Note: the PDK is modified. The flow below ran on ASAP7 with modified .lib files, in which the cells' delays, pin capacitances and power were randomly rescaled. The results are therefore not those of the original ASAP7. The other PDK files (.lef, .gds, wire RC) are unchanged.

`src/rtl/tt_pin_conditioner.sv`:
```
// Pin-conditioning harness between a dev-board top level and a tt04-style core.
// Synchronises and optionally debounces inputs, stretches the core reset,
// generates a selectable clock-enable tick and registers all pin outputs.
module tt_pin_conditioner #(
    parameter int unsigned     N_UI        = 8,
    parameter int unsigned     N_UO        = 8,
    parameter int unsigned     N_UIO       = 8,
    parameter int unsigned     SYNC_STAGES = 2,
    parameter logic [N_UI-1:0] DEB_MASK    = '0,
    parameter int unsigned     DEB_CYCLES  = 16,
    parameter int unsigned     RST_CYCLES  = 8
) (
    input  logic             clk,
    input  logic             rst_n,
    input  logic [N_UI-1:0]  pin_ui,
    input  logic [N_UIO-1:0] pin_uio_in,
    input  logic             pin_ena,
    input  logic [2:0]       div_sel,
    input  logic [N_UO-1:0]  core_uo_out,
    input  logic [N_UIO-1:0] core_uio_out,
    input  logic [N_UIO-1:0] core_uio_oe,
    output logic [N_UI-1:0]  ui_in,
    output logic [N_UIO-1:0] uio_in,
    output logic             ena,
    output logic             core_rst_n,
    output logic             tick,
    output logic [N_UO-1:0]  pin_uo,
    output logic [N_UIO-1:0] pin_uio_out,
    output logic [N_UIO-1:0] pin_uio_oe
);

    localparam int unsigned DCNT_W = (DEB_CYCLES > 2) ? $clog2(DEB_CYCLES) : 1;
    localparam int unsigned RCNT_W = 8;
    localparam int unsigned TCNT_W = 7;

    logic [N_UI-1:0]        ui_sync  [SYNC_STAGES];
    logic [N_UIO-1:0]       uio_sync [SYNC_STAGES];
    logic [SYNC_STAGES-1:0] ena_sync;
    logic [RCNT_W-1:0]      rcnt;
    logic [TCNT_W-1:0]      tcnt;
    logic [TCNT_W-1:0]      tick_mask_c;

    // Multi-stage synchronisers for all asynchronous pin inputs
    always_ff @(posedge clk or negedge rst_n) begin
        if (!rst_n) begin
            for (int s = 0; s < int'(SYNC_STAGES); s++) begin
                ui_sync[s]  <= '0;
                uio_sync[s] <= '0;
            end
            ena_sync <= '0;
        end else begin
            ui_sync[0]  <= pin_ui;
            uio_sync[0] <= pin_uio_in;
            for (int s = 1; s < int'(SYNC_STAGES); s++) begin
                ui_sync[s]  <= ui_sync[s-1];
                uio_sync[s] <= uio_sync[s-1];
            end
            ena_sync <= {ena_sync[SYNC_STAGES-2:0], pin_ena};
        end
    end

    // Per-bit debounce on selected ui bits; other bits pass straight from the synchroniser
    genvar gi;
    generate
        for (gi = 0; gi < int'(N_UI); gi++) begin : g_ui
            if (DEB_MASK[gi]) begin : g_deb
                logic [DCNT_W-1:0] dcnt;
                logic              deb_q;

                // Accept a new level only after it persists for DEB_CYCLES cycles
                always_ff @(posedge clk or negedge rst_n) begin
                    if (!rst_n) begin
                        dcnt  <= '0;
                        deb_q <= 1'b0;
                    end else if (ui_sync[SYNC_STAGES-1][gi] == deb_q) begin
                        dcnt <= '0;
                    end else if (dcnt == DCNT_W'(DEB_CYCLES - 1)) begin
                        deb_q <= ui_sync[SYNC_STAGES-1][gi];
                        dcnt  <= '0;
                    end else begin
                        dcnt <= dcnt + DCNT_W'(1);
                    end
                end

                assign ui_in[gi] = deb_q;
            end else begin : g_raw
                assign ui_in[gi] = ui_sync[SYNC_STAGES-1][gi];
            end
        end
    endgenerate

    // Driven uio bits loop back the registered output so stale pad values never reach the core
    assign uio_in = (pin_uio_oe & pin_uio_out) | (~pin_uio_oe & uio_sync[SYNC_STAGES-1]);
    assign ena    = ena_sync[SYNC_STAGES-1];

    // Reset stretcher: asynchronous assertion, release one edge after rcnt reaches RST_CYCLES
    always_ff @(posedge clk or negedge rst_n) begin
        if (!rst_n) begin
            rcnt       <= '0;
            core_rst_n <= 1'b0;
        end else if (rcnt == RCNT_W'(RST_CYCLES)) begin
            core_rst_n <= 1'b1;
        end else begin
            rcnt <= rcnt + RCNT_W'(1);
        end
    end

    // Free-running tick counter, parked at zero while the core is in reset
    always_ff @(posedge clk or negedge rst_n) begin
        if (!rst_n) begin
            tcnt <= '0;
        end else if (!core_rst_n) begin
            tcnt <= '0;
        end else begin
            tcnt <= tcnt + TCNT_W'(1);
        end
    end

    // Tick fires when the low div_sel counter bits are all ones; div_sel acts immediately
    assign tick_mask_c = TCNT_W'((8'd1 << div_sel) - 8'd1);
    assign tick        = core_rst_n & ((tcnt & tick_mask_c) == tick_mask_c);

    // Output registers toward the pins, forced low (all uio as inputs) during core reset
    always_ff @(posedge clk or negedge rst_n) begin
        if (!rst_n) begin
            pin_uo      <= '0;
            pin_uio_out <= '0;
            pin_uio_oe  <= '0;
        end else if (!core_rst_n) begin
            pin_uo      <= '0;
            pin_uio_out <= '0;
            pin_uio_oe  <= '0;
        end else begin
            pin_uo      <= core_uo_out;
            pin_uio_out <= core_uio_out;
            pin_uio_oe  <= core_uio_oe;
        end
    end

endmodule

```
`config.mk`:
```
export PLATFORM = asap7
export DESIGN_NAME = tt_pin_conditioner
export DESIGN_NICKNAME = d
export VERILOG_FILES = /design/src/rtl/tt_pin_conditioner.sv
export SDC_FILE = /design/constraint.sdc
export NUM_CORES = 1
export LEC_CHECK = 0
export BC_NLDM_LIB_FILES = /design/modified/asap7sc7p5t_AO_RVT_FF_nldm_211120.lib /design/modified/asap7sc7p5t_INVBUF_RVT_FF_nldm_220122.lib /design/modified/asap7sc7p5t_OA_RVT_FF_nldm_211120.lib /design/modified/asap7sc7p5t_SIMPLE_RVT_FF_nldm_211120.lib /design/modified/asap7sc7p5t_SEQ_RVT_FF_nldm_220123.lib
export BUFFER_PORTS_ARGS = -buffer_cell BUFx2_ASAP7_75t_R
export CORE_ASPECT_RATIO = 1.4
export CORE_UTILIZATION = 40
export CORNER = BC
export CTS_BUF_LIST = BUFx2_ASAP7_75t_R
export CTS_CLUSTER_SIZE = 28
export DETAILED_ROUTE_END_ITERATION = 10
export SLEW_MARGIN = 0
export SYNTH_ARGS = -nofsm -noshare
export SYNTH_HDL_FRONTEND = slang
export SYNTH_SLANG_ARGS = --single-unit
```
`constraint.sdc`:
```
# times in ps, capacitances in fF
create_clock -name clk -period 320 [get_ports clk]
set_input_delay 32 -clock clk [delete_from_list [all_inputs] [get_ports clk]]
set_output_delay 32 -clock clk [all_outputs]
set_load 2 [all_outputs]
```
`asap7_excerpts/config.mk`:
```
# From asap7/config.mk (excerpt)
# The design's config.mk overrides what is set with ?=.
export DONT_USE_CELLS          = *x1p*_ASAP7* *xp*_ASAP7*
export DONT_USE_CELLS          += SDF* ICG*
export IO_PLACER_H             ?= M4
export IO_PLACER_V             ?= M5
export MIN_ROUTING_LAYER       ?= M2
export MIN_CLK_ROUTING_LAYER   ?= M4
export MAX_ROUTING_LAYER       ?= M7
```
`asap7_excerpts/tech.lef`:
```
# From asap7/lef/asap7_tech_1x_201209.lef (excerpt)
LAYER M1
  TYPE ROUTING ;
  DIRECTION VERTICAL ;
  PITCH 0.036 ;
  WIDTH 0.018 ;
END M1
LAYER M2
  TYPE ROUTING ;
  DIRECTION HORIZONTAL ;
  WIDTH 0.018 ;
  PITCH 0.045 0.036 ;
END M2
LAYER M3
  TYPE ROUTING ;
  DIRECTION VERTICAL ;
  PITCH 0.036 ;
  WIDTH 0.018 ;
END M3
LAYER M4
  TYPE ROUTING ;
  DIRECTION HORIZONTAL ;
  PITCH 0.048 ;
  WIDTH 0.024 ;
END M4
LAYER M5
  TYPE ROUTING ;
  DIRECTION VERTICAL ;
  PITCH 0.048 ;
  WIDTH 0.024 ;
END M5
LAYER M6
  TYPE ROUTING ;
  DIRECTION HORIZONTAL ;
  PITCH 0.064 ;
  WIDTH 0.032 ;
END M6
LAYER M7
  TYPE ROUTING ;
  DIRECTION VERTICAL ;
  PITCH 0.064 ;
  WIDTH 0.032 ;
  TYPE ROUTING ;
  DIRECTION VERTICAL ;
END M7
# From asap7/lef/asap7sc7p5t_28_R_1x_220121a.lef (excerpt)
SITE asap7sc7p5t
  CLASS CORE ;
  SIZE 0.054 BY 0.270 ;
END asap7sc7p5t
```
`asap7_excerpts/setRC.tcl`:
```
# From asap7/setRC.tcl (excerpt)
# kohm/um and fF/um, for estimates until the routed wires are extracted.
set_layer_rc -layer M2 -resistance 4.62311E-02 -capacitance 1.84542E-01
set_layer_rc -layer M3 -resistance 3.63251E-02 -capacitance 1.53955E-01
set_layer_rc -layer M4 -resistance 2.03083E-02 -capacitance 1.89434E-01
set_layer_rc -layer M5 -resistance 1.93005E-02 -capacitance 1.71593E-01
set_layer_rc -layer M6 -resistance 1.18619E-02 -capacitance 1.76146E-01
set_layer_rc -layer M7 -resistance 1.25311E-02 -capacitance 1.47030E-01
set_wire_rc -signal -resistance 3.23151E-02 -capacitance 1.73323E-01
set_wire_rc -clock -resistance 5.13971E-02 -capacitance 1.44549E-01
```
`asap7_excerpts/modified/cells.lib`:
```
/* Modified .lib (not the original ASAP7 values) */
/* An excerpt, not the whole library; the values are the modified ones that the flow read. It holds,
   for a selection of cell families, the type with the most total area after synthesis of the first
   run. It also covers part of the worst setup path after layout of the first run. Some of that
   path's arcs have their delay table, with only the index points near the path's slews and loads.
   The other tables are samples, cut to their first index points. Units and nominal conditions, the
   same in each file, are given once. Everything else is left out. */
/* /design/modified/asap7sc7p5t_AO_RVT_FF_nldm_211120.lib (modified) */
library (asap7sc7p5t_AO_RVT_FF_nldm_211120) {
  delay_model : table_lookup;
  capacitive_load_unit (1,ff);
  leakage_power_unit : "1pW";
  time_unit : "1ps";
  voltage_unit : "1V";
  nom_voltage : 0.77;
  lu_table_template (delay_template_7x7_x1) {
    variable_1 : input_net_transition;
    variable_2 : total_output_net_capacitance;
  }
  cell (AOI211x1_ASAP7_75t_R) {
    area : 0.17496;
    leakage_power () {
      value : 46.937;
    }
    pin (Y) {
      direction : output;
      function : "(!A1 * !B * !C) + (!A2 * !B * !C)";
      max_capacitance : 46.08;
      timing () {
        related_pin : "A1";
        timing_sense : negative_unate;
        timing_type : combinational;
        cell_rise (delay_template_7x7_x1) {
          index_1 ("5, 10, 20");
          index_2 ("0.72, 1.44");
          values ( \
            "7.70132, 9.90568", \
            "8.54192, 10.7564", \
            "9.7824, 12.1588" \
          );
        }
      }
    }
    pin (A1) {
      direction : input;
      capacitance : 1.24545;
    }
    pin (A2) {
      direction : input;
      capacitance : 1.35592;
    }
    pin (B) {
      direction : input;
      capacitance : 1.3261;
    }
    pin (C) {
      direction : input;
      capacitance : 1.44116;
    }
  }
}
/* /design/modified/asap7sc7p5t_INVBUF_RVT_FF_nldm_220122.lib (modified) */
library (asap7sc7p5t_INVBUF_RVT_FF_nldm_211120) {
  lu_table_template (delay_template_7x7_x1) {
    variable_1 : input_net_transition;
    variable_2 : total_output_net_capacitance;
  }
  power_lut_template (power_template_7x7_x1) {
    variable_1 : input_transition_time;
    variable_2 : total_output_net_capacitance;
  }
  cell (BUFx2_ASAP7_75t_R) {
    area : 0.0729;
    leakage_power () {
      value : 86.1088;
    }
    pin (Y) {
      direction : output;
      function : "A";
      max_capacitance : 92.16;
      timing () {
        related_pin : "A";
        timing_sense : positive_unate;
        timing_type : combinational;
        cell_rise (delay_template_7x7_x1) {
          index_1 ("20, 40, 80");
          index_2 ("1.44, 2.88, 5.76");
          values ( \
            "13.5151, 15.3262, 18.5598", \
            "16.446, 18.3154, 21.5597", \
            "20.2271, 22.2002, 25.5203" \
          );
        }
      }
    }
    pin (A) {
      direction : input;
      capacitance : 0.738614;
    }
  }
  cell (BUFx3_ASAP7_75t_R) {
    area : 0.08748;
    pin (Y) {
      direction : output;
      function : "A";
      max_capacitance : 92.16;
      timing () {
        related_pin : "A";
        timing_sense : positive_unate;
        timing_type : combinational;
        cell_rise (delay_template_7x7_x1) {
          index_1 ("40, 80");
          index_2 ("11.52, 23.04, 46.08");
          values ( \
            "23.2394, 31.3304, 47.4591", \
            "27.0541, 35.1937, 51.3261" \
          );
        }
      }
    }
    pin (A) {
      direction : input;
      capacitance : 0.887697;
    }
  }
  cell (INVx1_ASAP7_75t_R) {
    area : 0.04374;
    leakage_power () {
      value : 50.8813;
    }
    pin (Y) {
      direction : output;
      function : "!A";
      max_capacitance : 46.08;
      timing () {
        related_pin : "A";
        timing_sense : negative_unate;
        timing_type : combinational;
        cell_rise (delay_template_7x7_x1) {
          index_1 ("10, 20, 40");
          index_2 ("5.76, 11.52");
          values ( \
            "19.1784, 33.506", \
            "22.494, 36.7761", \
            "29.0782, 43.5867" \
          );
        }
      }
      internal_power () {
        related_pin : "A";
        rise_power (power_template_7x7_x1) {
          index_1 ("5, 10");
          index_2 ("0.72, 1.44");
          values ( \
            "0.13738, 0.141489", \
            "0.132274, 0.134746" \
          );
        }
      }
    }
    pin (A) {
      direction : input;
      capacitance : 0.779436;
    }
  }
}
/* /design/modified/asap7sc7p5t_OA_RVT_FF_nldm_211120.lib (modified) */
library (asap7sc7p5t_OA_RVT_FF_nldm_211120) {
  lu_table_template (delay_template_7x7_x1) {
    variable_1 : input_net_transition;
    variable_2 : total_output_net_capacitance;
  }
  cell (OA21x2_ASAP7_75t_R) {
    area : 0.10206;
    leakage_power () {
      value : 100.634;
    }
    pin (Y) {
      direction : output;
      function : "(A1 * B) + (A2 * B)";
      max_capacitance : 92.16;
      timing () {
        related_pin : "A1";
        timing_sense : positive_unate;
        timing_type : combinational;
        cell_rise (delay_template_7x7_x1) {
          index_1 ("5, 10, 20");
          index_2 ("1.44, 2.88");
          values ( \
            "13.8865, 16.1333", \
            "15.184, 17.4314", \
            "17.6718, 19.896" \
          );
        }
      }
    }
    pin (A1) {
      direction : input;
      capacitance : 0.871883;
    }
    pin (A2) {
      direction : input;
      capacitance : 0.914371;
    }
    pin (B) {
      direction : input;
      capacitance : 0.897213;
    }
  }
}
/* /design/modified/asap7sc7p5t_SIMPLE_RVT_FF_nldm_211120.lib (modified) */
library (asap7sc7p5t_SIMPLE_RVT_FF_nldm_250407) {
  lu_table_template (delay_template_7x7) {
    variable_1 : input_net_transition;
    variable_2 : total_output_net_capacitance;
  }
  power_lut_template (power_template_7x7) {
    variable_1 : input_transition_time;
    variable_2 : total_output_net_capacitance;
  }
  cell (AND2x2_ASAP7_75t_R) {
    area : 0.08748;
    cell_leakage_power : 65.8004;
    leakage_power () {
      value : 65.8004;
    }
    pin (Y) {
      direction : output;
      function : "(A * B)";
      max_capacitance : 92.16;
      timing () {
        related_pin : "A";
        timing_sense : positive_unate;
        timing_type : combinational;
        cell_rise (delay_template_7x7) {
          index_1 ("5, 10, 20");
          index_2 ("1.44, 2.88");
          values ( \
            "17.7384, 20.7757", \
            "18.9223, 21.9568", \
            "21.0354, 24.0859" \
          );
        }
      }
      internal_power () {
        related_pin : "B";
        rise_power (power_template_7x7) {
          index_1 ("5, 10");
          index_2 ("1.44, 2.88, 5.76");
          values ( \
            "0.519727, 0.537082, 0.553787", \
            "0.511868, 0.527038, 0.545433" \
          );
        }
      }
    }
    pin (A) {
      direction : input;
      capacitance : 0.718219;
    }
    pin (B) {
      direction : input;
      capacitance : 0.732804;
    }
  }
  cell (NAND2x1_ASAP7_75t_R) {
    area : 0.08748;
    cell_leakage_power : 62.0694;
    leakage_power () {
      value : 62.0694;
    }
    pin (Y) {
      direction : output;
      function : "(!A) + (!B)";
      max_capacitance : 46.08;
      timing () {
        related_pin : "A";
        timing_sense : negative_unate;
        timing_type : combinational;
        cell_rise (delay_template_7x7) {
          index_1 ("5, 10");
          index_2 ("0.72, 1.44");
          values ( \
            "5.81621, 7.3179", \
            "7.04549, 8.55615" \
          );
        }
      }
    }
    pin (A) {
      direction : input;
      capacitance : 1.06819;
    }
    pin (B) {
      direction : input;
      capacitance : 1.06974;
    }
  }
  cell (OR3x1_ASAP7_75t_R) {
    area : 0.08748;
    cell_leakage_power : 60.4296;
    leakage_power () {
      value : 60.4296;
    }
    pin (Y) {
      direction : output;
      function : "(A) + (B) + (C)";
      max_capacitance : 46.08;
      timing () {
        related_pin : "A";
        timing_sense : positive_unate;
        timing_type : combinational;
        cell_rise (delay_template_7x7) {
          index_1 ("5, 10");
          index_2 ("0.72, 1.44, 2.88");
          values ( \
            "8.4877, 10.2562, 13.5709", \
            "9.68337, 11.4541, 14.7752" \
          );
        }
      }
    }
    pin (A) {
      direction : input;
      capacitance : 0.954395;
    }
    pin (B) {
      direction : input;
      capacitance : 0.895253;
    }
    pin (C) {
      direction : input;
      capacitance : 0.943551;
    }
  }
  cell (TIEHIx1_ASAP7_75t_R) {
    area : 0.04374;
    cell_leakage_power : 0.847549;
    leakage_power () {
      value : 0.847549;
    }
    pin (H) {
      direction : output;
      function : "1";
    }
  }
  cell (XOR2x2_ASAP7_75t_R) {
    area : 0.16038;
    cell_leakage_power : 214.499;
    leakage_power () {
      value : 214.499;
    }
    pin (Y) {
      direction : output;
      function : "(A * !B) + (!A * B)";
      max_capacitance : 92.16;
      timing () {
        related_pin : "A";
        timing_sense : non_unate;
        timing_type : combinational;
        cell_rise (delay_template_7x7) {
          index_1 ("5, 10");
          index_2 ("1.44, 2.88");
          values ( \
            "19.2461, 21.4001", \
            "20.4687, 22.6261" \
          );
        }
      }
    }
    pin (A) {
      direction : input;
      capacitance : 1.21491;
    }
    pin (B) {
      direction : input;
      capacitance : 1.31972;
    }
  }
}
/* /design/modified/asap7sc7p5t_SEQ_RVT_FF_nldm_220123.lib (modified) */
library (asap7sc7p5t_SEQ_RVT_FF_nldm_220123) {
  lu_table_template (delay_template_7x7) {
    variable_1 : input_net_transition;
    variable_2 : total_output_net_capacitance;
  }
  power_lut_template (passive_power_template_7x1) {
    variable_1 : input_transition_time;
  }
  cell (DFFASRHQNx1_ASAP7_75t_R) {
    area : 0.37908;
    leakage_power () {
      value : 209.738;
    }
    pin (QN) {
      direction : output;
      function : "IQN";
      max_capacitance : 46.08;
      timing () {
        related_pin : "CLK";
        timing_sense : non_unate;
        timing_type : rising_edge;
        cell_fall (delay_template_7x7) {
          index_1 ("10, 20, 40");
          index_2 ("2.88, 5.76");
          values ( \
            "48.7774, 58.5041", \
            "51.6101, 61.3373", \
            "55.7891, 65.5242" \
          );
        }
      }
    }
    pin (CLK) {
      direction : input;
      capacitance : 0.734602;
      internal_power () {
        when : "(!D * !RESETN * !SETN * !QN)";
        rise_power (passive_power_template_7x1) {
          index_1 ("5, 10");
          values ( \
            "0.20739, 0.204389" \
          );
        }
      }
    }
    pin (D) {
      direction : input;
      capacitance : 0.910206;
    }
    pin (RESETN) {
      direction : input;
      capacitance : 1.17225;
    }
    pin (SETN) {
      direction : input;
      capacitance : 1.70011;
    }
    ff (IQN,IQNN) {
      clear : "!SETN";
      clocked_on : "CLK";
      next_state : "!D";
      preset : "!RESETN";
    }
  }
}
```
# results with the modified .lib
Word level (Yosys, flattened, before mapping)
Cells that the tools add are included.
- word-level logic and storage cells: 27
- input port bits: 46
- bits in registers: 74
- output and inout port bits: 43
- add/sub/neg operators: 3
- mux-type cells: 4
- eq/ne operators: 2
- shift-type cells: 1
- bitwise gates (word level): 6
- operators with widths (kind ; count):
    2-to-1 mux 8 bit ; 3
    AND 8 bit ; 2
    adder 8 x 1 -> 8 bit, second input constant ; 1
    equality test 8 x 4 -> 1 bit, second input constant ; 1
    NOT 8 bit ; 1
    OR 8 bit ; 1
    adder 7 x 1 -> 7 bit, second input constant ; 1
    AND 7 bit ; 1
    equality test 7 bit ; 1
    2-to-1 mux 7 bit ; 1
    left shift 1 x 3 -> 7 bit, first input constant ; 1
    subtractor 7 x 1 -> 7 bit, second input constant ; 1
    AND 1 bit ; 1

Depth between registers and ports, before layout
Gate-level depths: netlist of the first run.
- depth after elaboration: 5
- mapped depth: 4
- mapped depth without buffers: 3

Least setup slack after synthesis of the first run
No wires, ideal clock.
- kind: register to register
- from: register rcnt[0]
- to: register rcnt[7]
- buffers on the path: 0
- cell stages (with the launch flop): 4
- slack: 164.1 ps
- library setup time: 14.8 ps
- period minus slack after synthesis: 155.9 ps
- required time: 305.2 ps
- data arrival time: 141.2 ps
- cells stage by stage: DFFASRHQNx1 OR5x1 OR3x1 XOR2x2
- cells in the longest elaborated chain, start to end: 1
- elaborated cells on any way between the ends: 2
- classes of those cells: add/sub (1); eq/ne (1)
- RTL lines (what ; line ; text):
    start: declaration ; 39 ; logic [RCNT_W-1:0] rcnt;
    start signal: assignment ; 104 ; rcnt <= rcnt + RCNT_W'(1);
    adder 8 x 1 -> 8 bit or equality test 8 x 4 -> 1 bit (tied branches) ; 104, 101 ;
Parallel ways exist; a longest one is shown, timed or not.
A chain may end at the register's enable or synchronous reset.

Worst setup path in the final report of the first run
- from: register core_rst_n
- to: output core_rst_n
- RTL lines (what ; line ; text):
    start: declaration ; 25 ; output logic core_rst_n,
    start signal: assignment ; 100 ; core_rst_n <= 1'b0;
    start signal: assignment ; 102 ; core_rst_n <= 1'b1;
No word-level cell between the ends.

Use of the excerpt's cells after synthesis of the first run
- cells by type (cell ; count ; total area (sq um)):
    DFFASRHQNx1 ; 74 ; 28.052
    AND2x2 ; 30 ; 2.624
    INVx1 ; 53 ; 2.318
    NAND2x1 ; 14 ; 1.225
    OA21x2 ; 11 ; 1.123
    XOR2x2 ; 6 ; 0.962
    BUFx2 ; 11 ; 0.802
    AOI211x1 ; 2 ; 0.350
    OR3x1 ; 3 ; 0.262
    TIEHIx1 ; 1 ; 0.044
    types not in the excerpt (11) ; 18 ; 2.012
    total ; 223 ; 39.774

Worst setup path after layout of the first run, arc by arc
Extracted parasitics: loads include the wires, and delays are computed at the effective capacitance, not at the whole load.
- kind: register to output
- clock arrival at the launching flip-flop: 40.3 ps
- arc by arc (cell ; pins ; transitions ; input wire delay (ps) ; input slew (ps) ; load capacitance (fF) ; arc delay (ps)):
    DFFASRHQNx1 ; CLK->QN ; rise->fall ; 0.0 ; 26.3 ; 3.78 ; 55.8
    INVx1 ; A->Y ; fall->rise ; 0.4 ; 32.8 ; 7.29 ; 30.1
    BUFx3 ; A->Y ; rise->rise ; 1.0 ; 47.4 ; 22.19 ; 26.1
    BUFx2 ; A->Y ; rise->rise ; 9.9 ; 51.1 ; 2.14 ; 18.3
- data arrival time: 182.0 ps
- required time: 288.0 ps
- slack: 106.0 ps

# results with the modified .lib
==> run_results.csv, run 1 <==
group,metric,value,unit
pwr,cellPowerDensity,8510,nW/µm²
placement,gp_congestion,0.509,
global_route,grt_first_pass_wirelength,1140,µm
placement,placed_area,51.2,µm²
route,remaining_drc_errors,0,
final_layout,final_cell_mix,"BUFx2, DFFASRHQNx1, TIEHIx1",
clock_tree,cts_setup_buffers,0,
critical_path,slowest_delay,56,ps
timing,hold_viol,0,
global_route,track_usage,6.36,%
logic_synthesis,ys_warn_count,1,
placement,dp_hpwl,501,µm
clock_tree,cts_buffers,9,
floorplan,dieArea,144,µm²
logic_synthesis,avgSynthCellArea,0.178,µm²
timing,post-route-min-period,214,ps
critical_path,start_kind,"flop",
timing,finalSetupViolations,0,
floorplan,ios,89,
logic_synthesis,synth-async-reset-ratio,100,%
critical_path,cp_max_fo,25,
clock_tree,htree_levels,3,
clock_tree,path_clk_slew,27,ps
global_route,grt-ovfl-total,0,
run,maxCapViolCount,0,
timing,clock_skew,4.08,ps
floorplan,die_h,13.8,µm
critical_path,critPathKind,"flop to output port",
timing,worst_pin_slew,131,ps
route,wl,679,µm
floorplan,initial_core_util,40.9,%
global_route,grt_pass1_vias,2603,
pwr,p_switching,0.218,mW
pwr,swShare,45.1,%
logic_synthesis,synth_flop_cell,"DFFASRHQNx1",
logic_synthesis,ys_types,21,
critical_path,critPathBufInv,3,
pwr,clockPowerShare,44.5,%
clock_tree,cts_tree,"done",
worst_hold_path,hp-class,"input port to flop",
final_layout,final_area,56.8,µm²
timing,slew_viol_final,0,
timing,setup_tns,0,ps
floorplan,row_count,43,
timing,max_freq,4.67,GHz
placement,port_buffers,88,
route,antenna_left,0,
logic_synthesis,ys_seq_elements,74,
final_layout,drive_gt1_share,48.8,%
clock_tree,clk_latency,41,ps
final_layout,final_common_cell,"BUFx2",
critical_path,path_delay_family,"buffers and inverters",
logic_synthesis,yosysSeqAreaShare,70.5,%
floorplan,coreArea,97.2,µm²
clock_tree,clock_sinks,74,
clock_tree,ctsResizeCount,0,
final_layout,num_antenna_cells,0,
pwr,p_int,0.265,mW
pwr,p_comb_share,19.1,%
pwr,leakage,25.1,nW
critical_path,crit_chain,"INVx1, BUFx3, BUFx2",
clock_tree,cts_root_buf,"BUFx2",
pwr,vdd_drop_max,3.30,mV
logic_synthesis,postSynthCellCount,223,
critical_path,crit_path_end_kind,"output port",
critical_path,critPathRequiredTime,288,ps
critical_path,worstPathArrival,182,ps
clock_tree,cts_buffer_depth,2,
route,num_vias,2561,
route,drtIter0Drc,22,
final_layout,syn2layout_area_growth,42.9,%
timing,rsz0062_at_grt,"false",
timing,min_period_over_period,66.9,%
timing,slew_headroom,59.2,%
logic_synthesis,syn-cell-area,39.8,µm²
critical_path,slowest_stage,"DFFASRHQNx1",
pwr,seqPwrFrac,36.5,%
floorplan,fp.dieW,10.4,µm
final_layout,fin_nets,492,
route,firstDrtPassIters,2,
clock_tree,cts_hold_buffers,58,
global_route,grt_max_degree,41,
route,wl_per_cell,1.26,µm
status,status,"finished clean",
route,via_per_inst,4.77,
stage by stage:
stage | total power, mW | worst slack (ps) | util [%] | hold slack [ps] | instances
floorplan | 0.218 | 164 | - | 14.9 | 296
global placement | 0.255 | 155 | 52.7 | 31.0 | 460
detailed placement | 0.256 | 154 | 52.7 | 31.1 | 460
CTS | 0.489 | 105 | 58.3 | 1.50 | 534
global route | 0.505 | 97.6 | 58.5 | 0.227 | 537
finish | 0.484 | 106 | 58.5 | 3.40 | 537
power groups by stage:
stage | Sequential, mW | Combinational [mW] | Clock, mW
after global routing | 0.177 | 0.0973 | 0.231
after CTS | 0.176 | 0.0916 | 0.221
after detailed placement | 0.181 | 0.0747 | 0
final | 0.176 | 0.0923 | 0.215
after floorplan | 0.181 | 0.0377 | 0
after global placement | 0.181 | 0.0743 | 0
worst register-to-register path, stage by stage (launching register included):
cell and delay [ps]:
DFFASRHQNx1 68, OR5x2 45, XOR2x2 23, AND2x2 17
worst paths after layout:
kind / startpoint / end / slack [ps] / depth (start not counted)
min: pin_ui[2] / ui_sync[10]$_DFF_PN0_ / 3 / 3
max: core_rst_n$_DFFE_PN0P_ / core_rst_n / 106 / 3
max in group asynchronous: rst_n / tcnt[0]$_DFF_PN0_ / 234 / 2
max reg2reg: tcnt[0]$_DFF_PN0_ / tcnt[5]$_DFF_PN0_ / 154 / 3
min in group asynchronous: rst_n / rcnt[3]$_DFFE_PN0N_ / 8 / 1
min reg2reg: uio_sync[13]$_DFF_PN0_ / uio_sync[5]$_DFF_PN0_ / 29 / 1
layer usage:
layer / up-vias / wire, µm / global-route usage (%)
M1: 1018 / - / -
M4: 63 / 46 / 2.18
M5: 0 / 62 / 4.70
M7: - / 0 / 0
M2: 1342 / 228 / 12.0
M6: 0 / 0 / 0
M3: 138 / 341 / 12.7
final cells by class:
class	count	area (µm²)
clock buffer	10	0.729
multi-input combinational	83	8.41
fill	543	40.3
timing repair buffer	151	11.1
tie	74	3.24
inverter	53	2.32
sequential	74	28.1
clock inverter	6	0.481
tap	86	2.51
registers in the layout, summed over array words and instances, names as in the netlist:
| name | flops |
|---|---|
| pin_uio_oe | 8 |
| uio_sync | 16 |
| tcnt | 7 |
| pin_uio_out | 8 |
| ena_sync | 2 |
| rcnt | 8 |
| ui_sync | 8 |
| ui_in | 8 |
| core_rst_n | 1 |
| pin_uo | 8 |
synth_stat cells (2+ instances only):
master / number / area share (%)
AOI211x1: 2 / 0.88
XOR2x2: 6 / 2.4
OA21x2: 11 / 2.8
INVx1: 53 / 5.8
AO21x1: 2 / 0.44
DFFASRHQNx1: 74 / 71
BUFx2: 11 / 2.0
OR3x1: 3 / 0.66
AND2x2: 30 / 6.6
NAND2x1: 14 / 3.1
OAI21x1: 4 / 1.2
OR5x1: 2 / 0.59
AND3x1: 3 / 0.66
cells by family after synthesis:
group	after synthesis	synth area share, %
buffers and inverters	65	8.21
flip-flops	74	70.5
AND/OR/NAND/NOR	57	13.0
AO/OA/AOI/OAI	19	5.32
other	1	0.110
XOR/XNOR	7	2.82
Note: power is estimated with default switching activity, not from simulation.
==> run 2: changes to the inputs <==
--- a/config.mk
+++ b/config.mk
@@ -13,6 +13,7 @@
 export CTS_BUF_LIST = BUFx2_ASAP7_75t_R
 export CTS_CLUSTER_SIZE = 28
 export DETAILED_ROUTE_END_ITERATION = 10
+export PLACE_DENSITY = 0.67
 export SLEW_MARGIN = 0
 export SYNTH_ARGS = -nofsm -noshare
 export SYNTH_HDL_FRONTEND = slang
==> constraint.sdc (replaced) <==
# times in ps, capacitances in fF
create_clock -name clk -period 175 [get_ports clk]
set_input_delay 17.5 -clock clk [delete_from_list [all_inputs] [get_ports clk]]
set_output_delay 17.5 -clock clk [all_outputs]
set_load 2 [all_outputs]
# results with the modified .lib
==> run 2 against run 1 <==
  * The run now ends with negative setup slack unresolved
  * Utilization is 6.0 points higher
  * First-iteration DRC count is 100% higher
  * Clock skew is 0.53 ps lower
  * Critical path type unchanged
  * Critical endpoint is now tick
  * Largest power group unchanged
==> run_results.csv, run 2 (synthesis results as in run 1) <==
group,metric,value,unit
pwr,cellPowerDensity,14800,nW/µm²
global_route,gr-usage-m3,14.5,%
clock_tree,clock_sinks,74,
pwr,leakage,29.8,nW
final_layout,nFillCells,496,
final_layout,stdcell_count,612,
critical_path,r2r_slack,20,ps
global_route,grt_first_pass_wirelength,1240,µm
placement,port_buffers,88,
clock_tree,htree_levels,3,
status,status,"complete, but fails checks",
route,wl_per_cell,1.29,µm
pwr,vdd_drop_max,6.44,mV
route,wl,791,µm
timing,finalSetupViolations,1,
final_layout,drive_gt1_share,56.1,%
critical_path,slowest_stage,"DFFASRHQNx1",
global_route,m2_usage,12.4,%
placement,placed_area,52.1,µm²
route,remaining_drc_errors,0,
critical_path,start_kind,"flop",
clock_tree,path_clk_slew,28,ps
global_route,track_usage,6.88,%
clock_tree,cts_root_buf,"BUFx2",
timing,hold_viol,0,
timing,post-route-min-period,178,ps
route,antenna_left,0,
critical_path,crit_chain,"OR4x2, AOI211x1, OA21x2, BUFx3",
floorplan,dieArea,144,µm²
timing,setup_ws,-3.42,ps
floorplan,coreArea,97.2,µm²
clock_tree,cts_tree,"done",
final_layout,final_util,64.5,%
critical_path,critPathKind,"flop to output port",
route,via_per_inst,4.84,
floorplan,initial_core_util,40.9,%
timing,max_freq,5.60,GHz
global_route,grt_max_degree,21,
critical_path,crit_path_end_kind,"output port",
final_layout,final_common_cell,"BUFx2",
critical_path,cp_max_fo,3,
final_layout,syn2layout_area_growth,57.5,%
final_layout,final_cell_mix,"BUFx2, DFFASRHQNx1, TIEHIx1",
timing,rsz0062_at_grt,"true",
floorplan,die_h,13.8,µm
timing,clock_skew,3.56,ps
placement,dp_cells,469,
worst_hold_path,hp-class,"input port to flop",
critical_path,worstPathArrival,161,ps
final_layout,largest_register_ff_count,16,
route,num_vias,2960,
floorplan,ios,89,
final_layout,final_area,62.6,µm²
route,firstDrtPassIters,3,
clock_tree,cts_buffers,9,
clock_tree,cts_buffer_depth,2,
final_layout,regArea,28.1,µm²
timing,min_period_over_period,102,%
final_layout,num_antenna_cells,0,
run,maxCapViolCount,0,
global_route,grt-ovfl-total,0,
global_route,grt.busiest_layer,"M3",
final_layout,multiInputGateArea,8.41,µm²
global_route,grt_pass1_vias,2902,
critical_path,critPathRequiredTime,158,ps
timing,worst_pin_slew,68.4,ps
floorplan,row_count,43,
final_layout,fin_nets,567,
global_route,m4_usage,2.77,%
placement,gp_congestion,0.507,
floorplan,fp.dieW,10.4,µm
clock_tree,clk_latency,41,ps
critical_path,slowest_delay,53,ps
final_layout,regMostFlops,"uio_sync",
status,violations,"negative setup slack",
timing,slew_headroom,78.6,%
placement,dp_hpwl,522,µm
route,drtIter0Drc,44,
timing,slew_viol_final,0,
run 2: worst paths after layout:
kind | to | cells past startpoint | start
worst max-delay path | tick | 4 | tcnt[2]$_DFF_PN0_
worst min-delay path | pin_uo[7]$_DFF_PN0_ | 4 | core_uo_out[7]
worst max register to register | rcnt[7]$_DFFE_PN0N_ | 3 | rcnt[3]$_DFFE_PN0N_
worst min register to register | uio_sync[0]$_DFF_PN0_ | 1 | uio_sync[8]$_DFF_PN0_
max in group asynchronous | pin_uio_out[3]$_DFF_PN0_ | 5 | rst_n
min in group asynchronous | rcnt[0]$_DFFE_PN0N_ | 5 | rst_n
run 2: metal layers:
layer	up-vias	wire, µm
M7	-	0
M6	0	0
M5	0	60
M4	65	61
M3	151	423
M2	1576	245
M1	1168	-
run 2: metrics by stage:
stage	hold WS (ps)	setup TNS, ps	total power [mW]	setup slack [ps]
global route	0.309	-9.10	0.963	-9.10
global placement	16.6	0	0.469	28.1
finish	3.38	-3.42	0.927	-3.42
floorplan	0.427	0	0.399	19.1
detailed placement	16.6	0	0.471	25.8
CTS	-11.8	-4.81	0.919	-4.81
run 2: what timing repair did:
action	4_1_cts	5_1_grt
pin swaps	3	2
resized for setup	1	0
endpoints found under the setup margin	1	1
hold endpoints to repair	60	19
setup buffers	5	0
hold buffers	101	21
run 2: final cells by class:
type / instances / share of cell area, %
clock buffers: 10 / 1.16
inverters: 53 / 3.70
tie cells: 74 / 5.17
multi-input cells: 83 / 13.4
well taps: 86 / 4.00
clock inverters: 6 / 0.768
flip-flops and latches: 74 / 44.8
repair buffers: 226 / 27.0
run 2: critical path, delay by kind of cell, from the launching register on:
kind,cells,cell delay [ps]
DFF,1,53
and+or+nand+nor,1,31
AOI/OAI and AO/OA,2,24
buffers and inverters,1,10
run 2: report_power, final:
part           switching, mW  internal, mW  total, mW  leakage (nW)
logic                  0.101         0.104      0.205          19.3
registers             0.0118         0.311      0.322          9.49
clock network          0.302        0.0971      0.399         0.965
total                  0.415         0.511      0.927          29.8
==> run 3: changes to the inputs <==
--- a/config.mk
+++ b/config.mk
@@ -5,6 +5,7 @@
 export SDC_FILE = /design/constraint.sdc
 export NUM_CORES = 1
 export LEC_CHECK = 0
+export ABC_AREA = 1
 export BC_NLDM_LIB_FILES = /design/modified/asap7sc7p5t_AO_RVT_FF_nldm_211120.lib /design/modified/asap7sc7p5t_INVBUF_RVT_FF_nldm_220122.lib /design/modified/asap7sc7p5t_OA_RVT_FF_nldm_211120.lib /design/modified/asap7sc7p5t_SIMPLE_RVT_FF_nldm_211120.lib /design/modified/asap7sc7p5t_SEQ_RVT_FF_nldm_220123.lib
 export BUFFER_PORTS_ARGS = -buffer_cell BUFx2_ASAP7_75t_R
 export CORE_ASPECT_RATIO = 1.4
# results with the modified .lib
==> run 3 against run 2 <==
  * Critical endpoint unchanged
  * First-iteration DRC count is the same
  * Largest cell class unchanged
  * The run still ends with negative setup slack unresolved
  * Routed wire length rose by 0.13%
  * Sequential power about the same
  * Critical path depth up 2
  * Utilization shrank 1.3 points
  * Synthesized area rose by 3.2%
==> run_results.csv, run 3 <==
group,metric,value,unit
status,status,"complete, but fails checks",
status,violations,"negative setup slack",
floorplan,row_count,44,
placement,gp_congestion,0.501,
timing,setup_tns,-1.93,ps
timing,finalSetupViolations,1,
clock_tree,clock_sinks,74,
final_layout,final_common_cell,"BUFx2",
clock_tree,cts_buffer_depth,2,
final_layout,final_cell_mix,"BUFx2, DFFASRHQNx1, TIEHIx1",
logic_synthesis,synth_area_leader_cell,"DFFASRHQNx1",
timing,post-route-min-period,177,ps
timing,rsz0062_at_grt,"true",
placement,port_buffers,88,
clock_tree,cts_tree,"done",
route,remaining_drc_errors,0,
final_layout,num_antenna_cells,0,
route,wl_per_cell,1.25,µm
floorplan,initial_core_util,40.5,%
logic_synthesis,avgSynthCellArea,0.170,µm²
global_route,grt_pass1_vias,3078,
timing,slew_headroom,80.3,%
timing,clock_skew,3.99,ps
route,drtIter0Drc,44,
final_layout,nFillCells,517,
final_layout,stdcell_count,633,
logic_synthesis,synth.area.top_cells,"DFFASRHQNx1, INVx1, AND2x2, NOR2x1, NAND2x1",
clock_tree,clk_latency,41,ps
floorplan,fp.dieW,10.6,µm
final_layout,syn2layout_area_growth,56.0,%
clock_tree,cts_buffers,9,
critical_path,cp_max_fo,3,
pwr,leakage,30.2,nW
pwr,cellPowerDensity,14300,nW/µm²
placement,dp_hpwl,531,µm
critical_path,critPathRequiredTime,158,ps
global_route,grt_max_degree,23,
floorplan,ios,89,
critical_path,worstPathArrival,159,ps
final_layout,final_area,64.0,µm²
placement,dp_cells,484,
logic_synthesis,postSynthCellCount,241,
timing,min_period_over_period,101,%
final_layout,fin_nets,586,
global_route,grt_first_pass_wirelength,1270,µm
route,num_vias,3007,
floorplan,die_h,14.0,µm
critical_path,start_kind,"flop",
global_route,grt-ovfl-total,0,
final_layout,final_util,63.2,%
clock_tree,cts_root_buf,"BUFx2",
floorplan,dieArea,148,µm²
run,maxCapViolCount,0,
timing,worst_pin_slew,62.9,ps
pwr,vdd_drop_max,4.67,mV
logic_synthesis,synth_top_area_share,68.4,%
route,wl,792,µm
critical_path,critPathKind,"flop to output port",
logic_synthesis,yosysSeqAreaShare,68.4,%
timing,hold_viol,0,
global_route,track_usage,6.80,%
logic_synthesis,synth_flop_cell,"DFFASRHQNx1",
logic_synthesis,ys_types,23,
clock_tree,path_clk_slew,29,ps
critical_path,crit_path_end_kind,"output port",
clock_tree,htree_levels,3,
timing,slew_viol_final,0,
logic_synthesis,syn-cell-area,41.0,µm²
worst_hold_path,hp-class,"input port to flop",
logic_synthesis,synth-async-reset-ratio,100,%
route,via_per_inst,4.75,
timing,max_freq,5.65,GHz
route,firstDrtPassIters,2,
floorplan,coreArea,101,µm²
logic_synthesis,synthMostInstantiatedCell,"DFFASRHQNx1",
final_layout,largest_register_ff_count,16,
logic_synthesis,synthTopCellsByCount,"DFFASRHQNx1, INVx1, AND2x2, NOR2x1, NAND2x1",
final_layout,regMostFlops,"uio_sync",
route,antenna_left,0,
logic_synthesis,ys_warn_count,1,
timing,setup_ws,-1.93,ps
placement,placed_area,52.9,µm²
final_layout,drive_gt1_share,51.9,%
logic_synthesis,ys_seq_elements,74,
timing,holdWs,3.23,ps
run 3: cell types whose count changed in the layout (fill, tap and decap cells not counted), moves of 4 or more:
cell | before | now
INVx1 | 53 | 60
OA21x2 | 11 | 1
NAND3x1 | 0 | 4
NOR2x2 | 0 | 4
AOI21x1 | 0 | 5
AND2x2 | 30 | 26
INVx2 | 1 | 5
NOR2x1 | 0 | 15
AO21x1 | 2 | 11
run 3: final timing paths:
| kind | start | endpoint | slack [ps] | cells after the start |
|---|---|---|---|---|
| min reg2reg | uio_sync[13]$_DFF_PN0_ | uio_sync[5]$_DFF_PN0_ | 30 | 1 |
| max in group asynchronous | rst_n | uio_sync[13]$_DFF_PN0_ | 119 | 5 |
| min in group asynchronous | rst_n | ena_sync[0]$_DFF_PN0_ | 3 | 4 |
| max reg2reg | tcnt[0]$_DFF_PN0_ | tcnt[6]$_DFF_PN0_ | 18 | 7 |
| min | core_uio_out[3] | pin_uio_out[3]$_DFF_PN0_ | 3 | 4 |
| max | tcnt[0]$_DFF_PN0_ | tick | -2 | 6 |
run 3: area by class of cell:
class,count,area (µm²),area share (%)
inverter,62,2.74,4.28
clock inverter,7,0.525,0.820
sequential,74,28.1,43.8
tie,74,3.24,5.06
timing repair buffer,226,16.9,26.3
multi-input combinational,93,9.37,14.6
tap,88,2.57,4.01
clock buffer,9,0.656,1.02
run 3: critical path, stage by stage (launching register included):
cell         delay (ps)
DFFASRHQNx1          55
NOR2x2               16
INVx2                10
AOI21x1               7
NAND3x1              11
NOR2x1                7
BUFx3                11
run 3: cells by family (layout without fill, tap and decap cells):
kind of cell / after synthesis / after routing / synth area share, %
XOR/XNOR: 5 / 5 / 1.99
AND/OR/NAND/NOR: 70 / 70 / 16.4
flip-flops: 74 / 74 / 68.4
buffers and inverters: 73 / 304 / 8.81
AO/OA/AOI/OAI: 18 / 18 / 4.30
other: 1 / 74 / 0.107
run 3: through the flow:
step / setup WS (ps) / total power [mW]
after detailed placement: 33.7 / 0.471
after CTS: -2.27 / 0.914
after global routing: -9.64 / 0.953
after global placement: 35.1 / 0.469
after floorplan: 40.7 / 0.400
final: -1.93 / 0.917
run 3: per-layer routing:
layer | global-route usage (%) | routed length, µm | up-vias
M3 | 15.6 | 439 | 134
M2 | 11.1 | 227 | 1594
M7 | 0 | 0 | -
M5 | 4.33 | 69 | 0
M1 | - | - | 1203
M6 | 0 | 0 | 0
M4 | 1.96 | 55 | 76
run 3: timing repair:
item	in CTS	in global routing
gates resized for setup	2	1
setup endpoints to repair	2	1
gates cloned	0	0
setup buffers	10	3
hold buffers	104	16
pin swaps	1	3
hold endpoints to repair	66	8
run 3: power breakdown:
part | switching [mW] | internal, mW
clock | 0.300 | 0.0904
combinational | 0.105 | 0.101
sequential | 0.00917 | 0.311
total | 0.415 | 0.502
